[config.mk]
export PLATFORM = asap7
export DESIGN_NAME = vga_layer_arbiter
export DESIGN_NICKNAME = d
export VERILOG_FILES = /design/src/rtl/vga_pkg.sv /design/src/rtl/vga_prio_enc.sv /design/src/rtl/vga_layer_arbiter.sv
export SDC_FILE = /design/constraint.sdc
export NUM_CORES = 1
export LEC_CHECK = 0
export ABC_AREA = 1
export BUFFER_PORTS_ARGS = -buffer_cell BUFx4_ASAP7_75t_R
export CORE_MARGIN = 1
export CORE_UTILIZATION = 32
export CORNER = BC
export DETAILED_ROUTE_END_ITERATION = 16
export SETUP_SLACK_MARGIN = 15.0
export SLEW_MARGIN = 5
export SYNTH_ARGS = -nofsm -noshare
export SYNTH_HDL_FRONTEND = slang
export SYNTH_HIERARCHICAL = 1
export SYNTH_MINIMUM_KEEP_SIZE = 0
export SYNTH_SLANG_ARGS = --single-unit
[constraint.sdc]
# times in ps, capacitances in fF
create_clock -name clk -period 400 [get_ports clk]
set_input_delay 80 -clock clk [delete_from_list [all_inputs] [get_ports clk]]
set_output_delay 80 -clock clk [all_outputs]
set_load 2 [all_outputs]
[src/rtl/vga_pkg.sv]
// Shared constants and FSM state type for the VGA layer compositor.
// Defaults carry a _DEF suffix so modules can expose same-named parameters.
package vga_pkg;
    localparam int          N_LAYERS_DEF = 20;
    localparam int          COLOR_W_DEF  = 12;
    localparam int          CNT_W_DEF    = 16;
    localparam logic [11:0] TRANSP_DEF   = 12'h000;

    typedef enum logic {
        WAIT_FRAME = 1'b0,
        RUN        = 1'b1
    } state_t;
endpackage

[src/rtl/vga_prio_enc.sv]
// Combinational lowest-index-first priority encoder.
// Produces the index of the first set request bit and a hit flag.
module vga_prio_enc #(
    parameter int N     = 20,
    parameter int IDX_W = $clog2(N)
) (
    input  logic [N-1:0]     req,
    output logic [IDX_W-1:0] idx,
    output logic             hit
);
    // Scan from the top so the lowest set index is the last assignment.
    always_comb begin
        idx = '0;
        hit = 1'b0;
        for (int i = N - 1; i >= 0; i--) begin
            if (req[i]) begin
                idx = IDX_W'(i);
                hit = 1'b1;
            end
        end
    end
endmodule

[src/rtl/vga_layer_arbiter.sv]
// Priority compositor for per-object VGA layers: lowest-index opaque enabled layer wins,
// with frame-synchronous layer enables and per-frame collision statistics.
module vga_layer_arbiter
    import vga_pkg::*;
#(
    parameter int          N_LAYERS = N_LAYERS_DEF,
    parameter int          COLOR_W  = COLOR_W_DEF,
    parameter logic [COLOR_W-1:0] TRANSP = TRANSP_DEF,
    parameter int          CNT_W    = CNT_W_DEF
) (
    input  logic                          clk,
    input  logic                          rst,
    input  logic [N_LAYERS*COLOR_W-1:0]   layer_px,
    input  logic                          pix_valid,
    input  logic                          vsync_pulse,
    input  logic                          cfg_we,
    input  logic [N_LAYERS-1:0]           cfg_mask,
    output logic                          cfg_pending,
    output logic [COLOR_W-1:0]            out_rgb,
    output logic                          out_valid,
    output logic                          out_hit,
    output logic [$clog2(N_LAYERS)-1:0]   out_layer,
    output logic [CNT_W-1:0]              coll_count
);
    localparam int IDX_W = $clog2(N_LAYERS);

    state_t                        state_reg;
    logic [N_LAYERS-1:0]           active_reg;
    logic [N_LAYERS-1:0]           shadow_reg;
    logic [N_LAYERS*COLOR_W-1:0]   px_reg;
    logic [N_LAYERS-1:0]           opaque_next;
    logic [N_LAYERS-1:0]           opaque_reg;
    logic                          s1_valid_reg;
    logic [CNT_W-1:0]              coll_cnt_reg;

    logic [IDX_W-1:0]              win_idx;
    logic                          win_hit;
    logic [COLOR_W-1:0]            win_px;
    logic                          coll_now;
    logic [CNT_W-1:0]              coll_cnt_next;

    for (genvar gi = 0; gi < N_LAYERS; gi++) begin : g_opaque
        assign opaque_next[gi] = active_reg[gi] & (layer_px[gi*COLOR_W +: COLOR_W] != TRANSP);
    end

    vga_prio_enc #(
        .N     (N_LAYERS),
        .IDX_W (IDX_W)
    ) u_prio_enc (
        .req (opaque_reg),
        .idx (win_idx),
        .hit (win_hit)
    );

    assign win_px = px_reg[win_idx*COLOR_W +: COLOR_W];

    // Two or more opaque layers: clearing the lowest set bit leaves something behind.
    assign coll_now = s1_valid_reg && ((opaque_reg & (opaque_reg - N_LAYERS'(1))) != '0);

    always_comb begin
        coll_cnt_next = coll_cnt_reg;
        if (coll_now && (coll_cnt_reg != '1)) begin
            coll_cnt_next = coll_cnt_reg + CNT_W'(1);
        end
    end

    always_ff @(posedge clk) begin
        if (rst) begin
            state_reg    <= WAIT_FRAME;
            active_reg   <= '1;
            shadow_reg   <= '1;
            cfg_pending  <= 1'b0;
            px_reg       <= '0;
            opaque_reg   <= '0;
            s1_valid_reg <= 1'b0;
            out_rgb      <= '0;
            out_valid    <= 1'b0;
            out_hit      <= 1'b0;
            out_layer    <= '0;
            coll_cnt_reg <= '0;
            coll_count   <= '0;
        end else begin
            if (vsync_pulse) begin
                state_reg <= RUN;
            end

            // A write coincident with vsync lands in the shadow and waits a full frame.
            if (vsync_pulse) begin
                active_reg  <= shadow_reg;
                cfg_pending <= cfg_we;
            end else if (cfg_we) begin
                cfg_pending <= 1'b1;
            end
            if (cfg_we) begin
                shadow_reg <= cfg_mask;
            end

            px_reg       <= layer_px;
            opaque_reg   <= opaque_next;
            s1_valid_reg <= pix_valid && (state_reg == RUN);

            out_valid <= s1_valid_reg;
            out_hit   <= s1_valid_reg && win_hit;
            out_layer <= (s1_valid_reg && win_hit) ? win_idx : '0;
            out_rgb   <= (s1_valid_reg && win_hit) ? win_px : '0;

            if (vsync_pulse) begin
                coll_count   <= coll_cnt_next;
                coll_cnt_reg <= '0;
            end else begin
                coll_cnt_reg <= coll_cnt_next;
            end
        end
    end
endmodule

After elaboration in Yosys (flattened, before gate mapping)

Index checks and enable logic that the tools add are counted.

Add/subtract/negate cells: 2
Multiply operators: 1
Equal/unequal tests: 1
Shifts and indexed selects: 1
Mux-type cells: 43
Bitwise gates (word level): 22
Reductions and logical operators: 28

Operator list:

| operator                                           | number |
|---|---|
| nonzero test 12 bit                                | 20 |
| indexed part select 240 x 10 -> 12 bit             | 1 |
| 2-to-1 mux 5 bit                                   | 20 |
| 2-to-1 mux 1 bit                                   | 22 |
| bitwise AND 1 bit                                  | 20 |
| bitwise AND 20 bit                                 | 1 |
| nonzero test 20 bit                                | 1 |
| subtractor 20 x 1 -> 20 bit, second input constant | 1 |
| adder 16 x 1 -> 16 bit, second input constant      | 1 |
| 2-to-1 mux 16 bit                                  | 1 |
| != test 16 bit, second input constant              | 1 |
| multiplier 5 x 2 -> 7 bit, second input constant   | 1 |
| logical AND 1 bit                                  | 4 |
| OR reduction 2 bit                                 | 2 |
| nonzero test 2 bit                                 | 1 |
| inverter 1 bit                                     | 1 |

Flip-flop bits (word level): 354
Output and inout bits: 36
Word-level logic and storage cells: 111

Longest topological paths before layout

Gate-level depths: netlist (run 1).

Depth in word-level cells: 23
Gate-level depth with buffers: 21

Cells and area by module

The synthesis (run 1) kept the hierarchy.

By module, submodules not included:

| module            | times used | cells each | area an instance (µm²) | sequential area each (µm²) |
|---|---|---|---|---|
| vga_layer_arbiter | 1          | 1556       | 212.562                | 103.226 |
| vga_prio_enc      | 1          | 52         | 4.841                  | 0.000 |

Least setup slack after synthesis (run 1)

OpenSTA, ideal clock, no wires.

Path kind: register to register
From: reg opaque_reg[13]
To: reg out_rgb[10]
Arrival: 320.2 ps
Slack: 64.7 ps
Cell stages (with the launch flop): 21
Period minus slack after synthesis: 335.3 ps
Cells stage by stage: DFFHQNx1 -> INVx1 -> OR2x2 -> AOI21x1 -> OAI21x1 -> AOI21x1 -> OAI21x1 -> AOI21x1 -> OAI21x1 -> NAND2x1 -> AOI21x1 -> BUFx2 -> INVx1 -> BUFx2 -> BUFx2 -> AO21x1 -> AO21x1 -> AO21x1 -> AOI21x1 -> OA21x2 -> OA21x2

Elaborated cells between the ends (all ways): 33

RTL lines:

| what                                   | line                     | source |
|---|---|---|
| start: declaration                     | vga_layer_arbiter.sv:32  | `logic [N_LAYERS-1:0] opaque_reg;` |
| start signal: assignment               | vga_layer_arbiter.sv:99  | `opaque_reg <= opaque_next;` |
| 2-to-1 mux 5 bit (14 in a row)         | vga_prio_enc.sv:16       | `if (req[i]) begin` |
| net win_idx[0]                         | vga_layer_arbiter.sv:36  | `logic [IDX_W-1:0] win_idx;` |
| multiplier 5 x 2 -> 7 bit              | vga_layer_arbiter.sv:55  | `assign win_px = px_reg[win_idx*COLOR_W +: COLOR_W];` |
| indexed part select 240 x 10 -> 12 bit | vga_layer_arbiter.sv:55  |  |
| end signal: assignment                 | vga_layer_arbiter.sv:105 | `out_rgb <= (s1_valid_reg && win_hit) ? win_px : '0;` |
| end: declaration                       | vga_layer_arbiter.sv:19  | `output logic [COLOR_W-1:0] out_rgb,` |

The timed path passes the listed nets, and every way through them passes these cells.
A chain may end at the register's enable or synchronous reset.

Worst setup path after layout (run 1)

From: reg opaque_reg[13]
To: reg out_rgb[7]

The elaborated chain is that of the path after synthesis.

==> flow_metrics.py, run 1 <==
metrics = {
    "timing": {
        "hold_viol_final": 0,
        "min_period_over_period_pct": 90.01,
        "setup_viol_count_final": 0,
        "rsz0062_at_grt": "no",
        "fmax_mhz": 2778,
        "finalCriticalPeriod_ps": 360.0,
        "tns_ps": 0,
        "fin_skew_ps": 7.569,
        "worst_slack_ps": 39.97,
        "slew_violations": 0,
        "tightestPinTransition_ps": 248.7,
        "slew_headroom_pct": 22.28,
    },
    "floorplan": {
        "die_height_um": 28.06,
        "die_area_um2": 787.6,
        "initial_core_util_pct": 32.22,
        "rows": 96,
        "die_x_um": 28.06,
        "io_pins": 301,
        "core_um2": 674.6,
    },
    "run_status": {
        "status": "finished clean",
    },
    "synth": {
        "synth-xor-area-share_pct": 0.3689,
        "synthCells": 1608,
        "synth_most_common_cell": "DFFHQNx1",
        "synth_top_area_share_pct": 47.48,
        "synth-simple-area-share_pct": 26.99,
        "synth_comb_area_leader": "simple AND/OR/NAND/NOR gates",
        "synth_commonest_cells": "DFFHQNx1 (354), AND2x2 (249), NAND2x1 (171), INVx1 (135), AO21x1 (132)",
        "yosys_most_used_dff": "DFFHQNx1",
        "ys_seq_area_share_pct": 47.48,
        "synth_top_area_cell": "DFFHQNx1",
        "synthAdderAreaFrac_pct": 0.06036,
        "postSynthAreaPerCell_um2": 0.1352,
        "synth_cell_type_count": 34,
        "synth_area_um2": 217.4,
        "async_flop_share_pct": 0,
        "synth_area_leaders": "DFFHQNx1 (47%), AND2x2 (10%), NAND2x1 (6.9%), AO21x1 (5.3%), AOI21x1 (4.9%)",
        "synth_compound_area_share_pct": 18.90,
        "yosysWarningCount": 33,
        "synth_nets": 1873,
        "ys_ff_latch": 354,
    },
    "worst_hold_path": {
        "worstHoldPathType": "primary input to flip-flop",
        "whs_path_depth": 2,
    },
    "clock_network": {
        "insertion_delay_ps": 72,
        "cts.path.max_buffers": 3,
        "cts_max_level": 1,
        "cts-root-buf": "BUFx8",
        "cts-resized-gates": 0,
        "numCtsBuffers": 19,
        "clock_sinks": 354,
        "clkSlewWorstSetupHoldPaths_ps": 17,
        "cts_tree": "done",
        "postCtsSetupRepairBufs": 0,
        "cts_hold_buf": 0,
    },
    "routing": {
        "first_pass_iters": 4,
        "detail-route-antenna-nets": 0,
        "vias_per_cell": 6.901,
        "drt-initial-drc-count": 260,
        "num_vias": 14505,
        "wl_m3_um": 2653,
        "drcViolationCount": 0,
        "m4WireLength_um": 472,
        "wl_m2_um": 2199,
        "post_drt_wl_per_cell_um": 2.716,
        "drt-total-wl_um": 5710,
    },
    "cells_and_area": {
        "largest_register_ffs": 240,
        "drive_gt1_share_pct": 36.75,
        "synthToLayoutAreaGrowth_pct": 19.34,
        "fillers": 3139,
        "nets": 2114,
        "n_antenna_cell": 0,
        "fin_area_um2": 259.5,
    },
    "worst_setup_path": {
        "setup.worst_path.start_class": "flip-flop",
        "path_max_fanout": 84,
        "path_class": "flip-flop to flip-flop",
        "end_kind": "flip-flop",
        "crit_chain": "INVx1 > INVx1 > AO21x1 > OAI21x1 > AOI21x1 > OAI21x1 > AOI21x1 > OAI21x1 > NAND2x1 > AOI21x1 > INVx3 > BUFx24 > NAND2x1 > AO32x1 > AO22x1 > OA21x2 > OA21x2",
        "slowest_delay_ps": 44,
        "cp.buffers_inverters": 4,
        "critPathRequiredTime_ps": 459,
        "slowest_stage": "DFFHQNx1",
        "crit_cells": 17,
        "critPathTopFamily": "compound AO/OA/AOI/OAI gates",
        "r2r_cells": 17,
        "arrival_ps": 419,
    },
    "global_route": {
        "grt_pass1_vias": 14013,
        "grt_pass1_wl_um": 8290,
        "grt_max_degree": 111,
        "grt_usage_pct": 8.485,
        "grt.overflow.total": 0,
    },
    "power": {
        "power_mw": 2.960,
        "irDropWorstVdd_mv": 5.503,
        "power.density_nw_per_um2": 11410,
        "p_leak_nw": 163.7,
    },
    "placed_design": {
        "pre_cts_ws_ps": 62.09,
        "gp_congestion": 0.5877,
        "numPortBuffers": 300,
        "dp_hpwl_um": 4597,
        "place_area_um2": 250.6,
    },
    "job": {
        "maxCapViolations": 0,
    },
}
## kinds of logic after synthesis
| family | Yosys count |
|---|---|
| AND/OR/NAND/NOR | 631 |
| AO/OA/AOI/OAI | 380 |
| flip-flops | 354 |
| buffers and inverters | 237 |
| XOR/XNOR | 5 |
| adder cells (fa/ha/maj) | 1 |
## final timing paths
path                   from              to  slack (ps)
max          opaque_reg[13]      out_rgb[7]          40
min           layer_px[163]     px_reg[163]          22
max reg2reg  opaque_reg[13]      out_rgb[7]          40
min reg2reg  shadow_reg[12]  active_reg[12]          32
## per-layer routing
| metal | vias up | share of wire [%] | GRT usage [%] |
|---|---|---|---|
| M4 | 210 | 8.3 | 2.363 |
| M2 | 7809 | 39 | 19.09 |
| M6 | 2 | 0 | 0 |
| M7 | - | 0.035 | 0 |
| M5 | 4 | 6.7 | 3.478 |
| M3 | 702 | 46 | 16.66 |
| M1 | 5778 | - | - |
## layout by cell type, fill, tap and decap left out, drive strengths merged, types with 31 or more instances in the layout
| cell | n |
|---|---|
| DFFHQN | 354 |
| OA21 | 31 |
| NOR2 | 61 |
| INV | 148 |
| OR4 | 43 |
| AO32 | 36 |
| AND3 | 36 |
| NAND2 | 185 |
| AOI21 | 92 |
| AND2 | 250 |
| BUF | 341 |
| AO21 | 132 |
| OAI21 | 50 |
## worst register-to-register path, delay by kind of cell (launching register included)
family                 cells  stage delay, ps
flip-flops                 1              44
buffers and inverters      4              71
AO/OA/AOI/OAI             11             167
AND/OR/NAND/NOR            2              70
## metrics by stage
| stage | util (%) | instances | hold WS [ps] |
|---|---|---|---|
| global placement | 37.15 | 2069 | 35.98 |
| global route | 38.46 | 2102 | 18.13 |
| finish | 38.46 | 2102 | 22.49 |
| CTS | 38.46 | 2102 | 19.00 |
| detailed placement | 37.15 | 2069 | 36.21 |
| floorplan | - | 1608 | 35.03 |
## area by class of cell
| type | count | area (um^2) | share of cell area (%) |
|---|---|---|---|
| Sequential cell | 354 | 103.2 | 39.79 |
| Clock inverter | 7 | 1.021 | 0.3934 |
| Tap cell | 241 | 7.028 | 2.709 |
| Multi-Input combinational cell | 1017 | 100.7 | 38.81 |
| Clock buffer | 26 | 7.829 | 3.018 |
| Timing Repair Buffer | 315 | 33.27 | 12.82 |
| Inverter | 142 | 6.386 | 2.461 |
## power breakdown
| group | total [mW] | switching (mW) | internal, mW |
|---|---|---|---|
| clock | 1.07 | 0.492 | 0.576 |
| sequential | 1.42 | 0.0380 | 1.38 |
| combinational | 0.476 | 0.225 | 0.251 |
| total | 2.96 | 0.755 | 2.20 |
(Power assumes the default switching activity.)
==> run 2: changes to the inputs <==
Settings changed: CORE_UTILIZATION 32 to 55, CTS_BUF_LIST set to BUFx4_ASAP7_75t_R BUFx8_ASAP7_75t_R BUFx16f_ASAP7_75t_R, CTS_CLUSTER_DIAMETER set to 15, PLACE_DENSITY set to 0.8.
==> flow_metrics.py, run 2 (synthesized netlist as in run 1, its figures left out) <==
metrics = {
    "global_route": {
        "grt_pass1_vias": 14254,
        "grt_max_degree": 122,
        "grt.overflow.total": 0,
        "grt_pass1_wl_um": 7468,
        "grt_usage_pct": 12.47,
    },
    "floorplan": {
        "die_area_um2": 478.8,
        "core_um2": 390.6,
        "die_x_um": 21.88,
        "rows": 73,
        "initial_core_util_pct": 55.66,
        "die_height_um": 21.88,
        "io_pins": 301,
    },
    "timing": {
        "tns_ps": 0,
        "hold_viol_final": 0,
        "worst_slack_ps": 31.08,
        "slew_headroom_pct": 48.80,
        "finalCriticalPeriod_ps": 368.9,
        "setup_viol_count_final": 0,
        "rsz0062_at_grt": "no",
        "tightestPinTransition_ps": 163.8,
        "min_period_over_period_pct": 92.23,
        "fmax_mhz": 2711,
        "fin_skew_ps": 5.008,
        "slew_violations": 0,
    },
    "routing": {
        "detail-route-antenna-nets": 0,
        "drt-total-wl_um": 5020,
        "drt-initial-drc-count": 254,
        "num_vias": 14723,
        "m4WireLength_um": 530,
        "vias_per_cell": 7.178,
        "first_pass_iters": 4,
        "wl_m2_um": 1807,
        "wl_m3_um": 2357,
        "drcViolationCount": 0,
        "post_drt_wl_per_cell_um": 2.448,
    },
    "cells_and_area": {
        "final_common_cell": "DFFHQNx1",
        "final_cell_mix": "DFFHQNx1 (354), BUFx4 (312), AND2x2 (249), NAND2x1 (171)",
        "n_antenna_cell": 0,
        "fillers": 1960,
        "nets": 2139,
        "largest_register_ffs": 240,
        "synthToLayoutAreaGrowth_pct": 18.89,
        "drive_gt1_share_pct": 38.22,
    },
    "power": {
        "power.density_nw_per_um2": 11680,
        "power_mw": 3.018,
        "p_leak_nw": 163.9,
        "irDropWorstVdd_mv": 4.781,
    },
    "clock_network": {
        "cts.path.max_buffers": 3,
        "insertion_delay_ps": 75,
        "clkSlewWorstSetupHoldPaths_ps": 14,
        "clock_sinks": 354,
        "numCtsBuffers": 40,
        "postCtsSetupRepairBufs": 0,
        "cts_hold_buf": 0,
        "cts_max_level": 2,
        "cts-root-buf": "BUFx4",
        "cts_tree": "done",
        "cts-resized-gates": 0,
    },
    "worst_setup_path": {
        "critPathRequiredTime_ps": 465,
        "path_max_fanout": 121,
        "end_kind": "flip-flop",
        "arrival_ps": 434,
        "r2r_start": "opaque_reg[13]",
        "crit_start": "opaque_reg[13]",
        "setup.worst_path.start_class": "flip-flop",
        "path_class": "flip-flop to flip-flop",
    },
    "placed_design": {
        "pre_cts_ws_ps": 55.54,
        "gp_congestion": 0.6363,
        "numPortBuffers": 300,
        "dp_hpwl_um": 4009,
    },
    "worst_hold_path": {
        "min-delay-start": "layer_px[180]",
        "worstHoldPathType": "primary input to flip-flop",
    },
    "job": {
        "maxCapViolations": 0,
    },
    "run_status": {
        "status": "finished clean",
    },
}
[run 2: changes by cell type in the layout (fill, tap and decap cells not counted), moves of 6 or more]
cell	delta
BUFx24	-6
BUFx16f	-15
INVx2	+8
BUFx4	+12
BUFx8	+46
[run 2: worst paths after layout]
| kind | endpoint | slack, ps | depth (start not counted) |
|---|---|---|---|
| max reg2reg | out_rgb[11] | 31 | 17 |
| min | px_reg[180] | 21 | 2 |
| min reg2reg | active_reg[19] | 34 | 1 |
| max | out_rgb[11] | 31 | 17 |
[run 2: per-stage QoR]
step                      std cells  util, %  cell area, um^2  hold WS [ps]
after floorplan                1608        -            217.4         35.03
after global placement         1978    63.40            247.7         36.26
after detailed placement       1978    63.40            247.7         36.09
after CTS                      2051    66.17            258.5         17.59
after global routing           2051    66.17            258.5         15.23
final                          2051    66.17            258.5         21.33
[run 2: layout make-up]
type / instances / area [um^2] / share of cell area [%]
clock buffer: 62 / 10.12 / 3.915
clock inverter: 11 / 0.6853 / 0.2651
inverter: 142 / 6.386 / 2.471
multi-input combinational: 1017 / 100.7 / 38.96
sequential: 354 / 103.2 / 39.94
tap: 146 / 4.257 / 1.647
timing repair buffer: 319 / 33.10 / 12.81
[run 2: per-layer routing]
metal / GRT usage (%) / up-vias / share of wire [%]
M1: - / 5847 / -
M6: 0 / 2 / 0
M4: 4.264 / 264 / 11
M7: 0 / - / 0
M2: 26.92 / 7741 / 36
M5: 5.271 / 6 / 6.5
M3: 24.78 / 863 / 47
[run 2: where the power goes]
part	internal, mW	total (mW)	switching (mW)
registers	1.38	1.42	0.0379
logic	0.248	0.469	0.221
clock network	0.652	1.13	0.476
[run 2: worst max-delay path, cell delays in order, from the launching register on]
cell	delay, ps
DFFHQNx1	46
INVx1	22
OR2x2	23
AOI21x1	10
OAI21x1	8
AOI21x1	11
OAI21x1	9
AOI21x1	11
OAI21x1	9
NAND2x1	10
AOI21x1	16
BUFx24	31
AO21x1	32
AO21x1	18
AO21x1	18
AOI21x1	9
OA21x2	19
OA21x2	15
==> run 3: changes to the inputs <==
Settings changed: PLACE_DENSITY 0.8 to 0.87, RECOVER_POWER set to 25.
==> flow_metrics.py, run 3 (synthesized netlist as in run 1, its figures left out) <==
metrics = {
    "run_status": {
        "status": "finished clean",
    },
    "clock_network": {
        "cts-root-buf": "BUFx4",
        "clkSlewWorstSetupHoldPaths_ps": 12,
        "insertion_delay_ps": 75,
        "cts-resized-gates": 0,
        "numCtsBuffers": 40,
        "cts_hold_buf": 0,
        "cts_tree": "done",
        "clock_sinks": 354,
        "postCtsSetupRepairBufs": 0,
        "cts_max_level": 2,
        "cts.path.max_buffers": 3,
    },
    "worst_setup_path": {
        "crit_chain": "BUFx2 > INVx1 > BUFx3 > AND2x2",
        "cp-endpoint": "px_reg[79]",
        "critPathTopFamily": "buffers and inverters",
        "crit_start": "rst",
        "crit_cells": 4,
        "slowest_stage": "INVx1",
        "cp.buffers_inverters": 3,
        "path_max_fanout": 104,
        "end_kind": "flip-flop",
        "setup.worst_path.start_class": "primary input",
        "slowest_delay_ps": 95,
        "arrival_ps": 431,
        "r2r_cells": 18,
        "r2r_start": "opaque_reg[15]",
        "r2r_end": "out_rgb[7]",
        "r2r_slack_ps": 49,
        "critPathRequiredTime_ps": 469,
        "path_class": "primary input to flip-flop",
    },
    "global_route": {
        "grt.overflow.total": 0,
        "grt_usage_pct": 12.56,
        "grt_pass1_wl_um": 7545,
        "grt_pass1_vias": 14393,
        "grt_max_degree": 105,
    },
    "cells_and_area": {
        "fillers": 1895,
        "final_common_cell": "DFFHQNx1",
        "nets": 2138,
        "layout.cells.non_filler": 2048,
        "largest_register_ffs": 240,
        "drive_gt1_share_pct": 38.07,
        "final_cell_mix": "DFFHQNx1 (354), BUFx4 (320), AND2x2 (249), NAND2x1 (171)",
        "multi_input_area_um2": 100.6,
        "n_antenna_cell": 0,
        "seq_area_um2": 103.2,
        "synthToLayoutAreaGrowth_pct": 18.64,
    },
    "power": {
        "intPower_mw": 2.319,
        "swShare_pct": 23.85,
        "power_frac_clock_pct": 37.8,
        "seq_power_share_pct": 46.6,
        "power_switching_uw": 726.4,
        "irDropWorstVdd_mv": 3.805,
        "combPwrFrac_pct": 15.5,
        "p_leak_nw": 163.5,
        "power.density_nw_per_um2": 11810,
    },
    "placed_design": {
        "dp_hpwl_um": 3996,
        "dp_cells": 1977,
        "pre_cts_ws_ps": 47.67,
        "numPortBuffers": 300,
        "gp_congestion": 0.6235,
    },
    "timing": {
        "tns_ps": 0,
        "setup_viol_count_final": 0,
        "tightestPinTransition_ps": 260.9,
        "finalCriticalPeriod_ps": 362.4,
        "slew_headroom_pct": 18.46,
        "hold_viol_final": 0,
        "rsz0062_at_grt": "no",
        "slew_violations": 0,
        "fmax_mhz": 2759,
        "fin_skew_ps": 6.769,
        "worst_slack_ps": 37.60,
        "min_period_over_period_pct": 90.60,
    },
    "routing": {
        "wl_m3_um": 2396,
        "m4WireLength_um": 551,
        "vias_per_cell": 7.151,
        "drt-total-wl_um": 5022,
        "wl_m2_um": 1702,
        "detail-route-antenna-nets": 0,
        "num_vias": 14646,
        "first_pass_iters": 4,
        "post_drt_wl_per_cell_um": 2.452,
        "drt-initial-drc-count": 355,
        "drcViolationCount": 0,
    },
    "floorplan": {
        "die_x_um": 21.88,
        "core_um2": 390.6,
        "initial_core_util_pct": 55.66,
        "die_area_um2": 478.8,
        "rows": 73,
        "io_pins": 301,
        "die_height_um": 21.88,
    },
    "worst_hold_path": {
        "worstHoldPathType": "primary input to flip-flop",
    },
    "job": {
        "maxCapViolations": 0,
    },
}
## run 3: how the worst min path moves through the flow
| stage | startpoint | to | slack, ps | depth (start not counted) |
|---|---|---|---|---|
| floorplan | coll_count[15] | coll_count[15] | 35 | 1 |
| global placement | coll_count[15] | coll_count[15] | 36 | 1 |
| detailed placement | active_reg[14] | active_reg[14] | 37 | 1 |
| CTS | pix_valid | s1_valid_reg | 18 | 2 |
| global route | layer_px[138] | px_reg[138] | 15 | 2 |
| finish | layer_px[138] | px_reg[138] | 21 | 2 |
## run 3: through the flow
stage / power, mW / area [um^2] / util [%] / hold slack, ps
after global placement: 1.919 / 247.5 / 63.36 / 36.37
after global routing: 3.112 / 257.9 / 66.03 / 15.33
after floorplan: 1.772 / 217.4 / - / 35.03
after CTS: 3.044 / 258.5 / 66.18 / 18.06
final: 3.046 / 257.9 / 66.03 / 21.48
after detailed placement: 1.924 / 247.5 / 63.36 / 36.56
## run 3: layer usage
metal / part of all wire (%) / vias up / GRT usage [%]
M5: 7.4 / 0 / 5.624
M2: 34 / 7610 / 26.00
M6: 0 / 0 / 0
M4: 11 / 285 / 4.644
M1: - / 5843 / -
M3: 48 / 908 / 25.37
M7: 0 / - / 0
## run 3: cell type report
class,count,area share [%]
Sequential cell,354,40.02
Multi-Input combinational cell,1017,39.01
Timing Repair Buffer,318,12.58
Clock buffer,68,4.189
Inverter,142,2.470
Tap cell,146,1.651
Clock inverter,3,0.07348
## run 3: worst register-to-register path: stages, from the launching register on
cell	delay, ps
DFFHQNx1	42
INVx1	20
OR2x2	21
AOI21x1	7
OAI21x1	11
AOI21x1	9
OAI21x1	11
AOI21x1	9
OAI21x1	11
NAND2x1	9
AOI21x1	15
INVx3	9
BUFx6f	23
BUFx3	69
AO21x1	21
AO21x1	16
AOI21x1	9
OA21x2	19
OA21x2	15
## run 3: power by group through the flow
stage | Clock, mW | Combinational [mW] | Sequential [mW]
global placement | 0 | 0.461 | 1.46
finish | 1.15 | 0.473 | 1.42
floorplan | 0 | 0.321 | 1.45
detailed placement | 0 | 0.466 | 1.46
global route | 1.20 | 0.489 | 1.42
CTS | 1.16 | 0.467 | 1.42
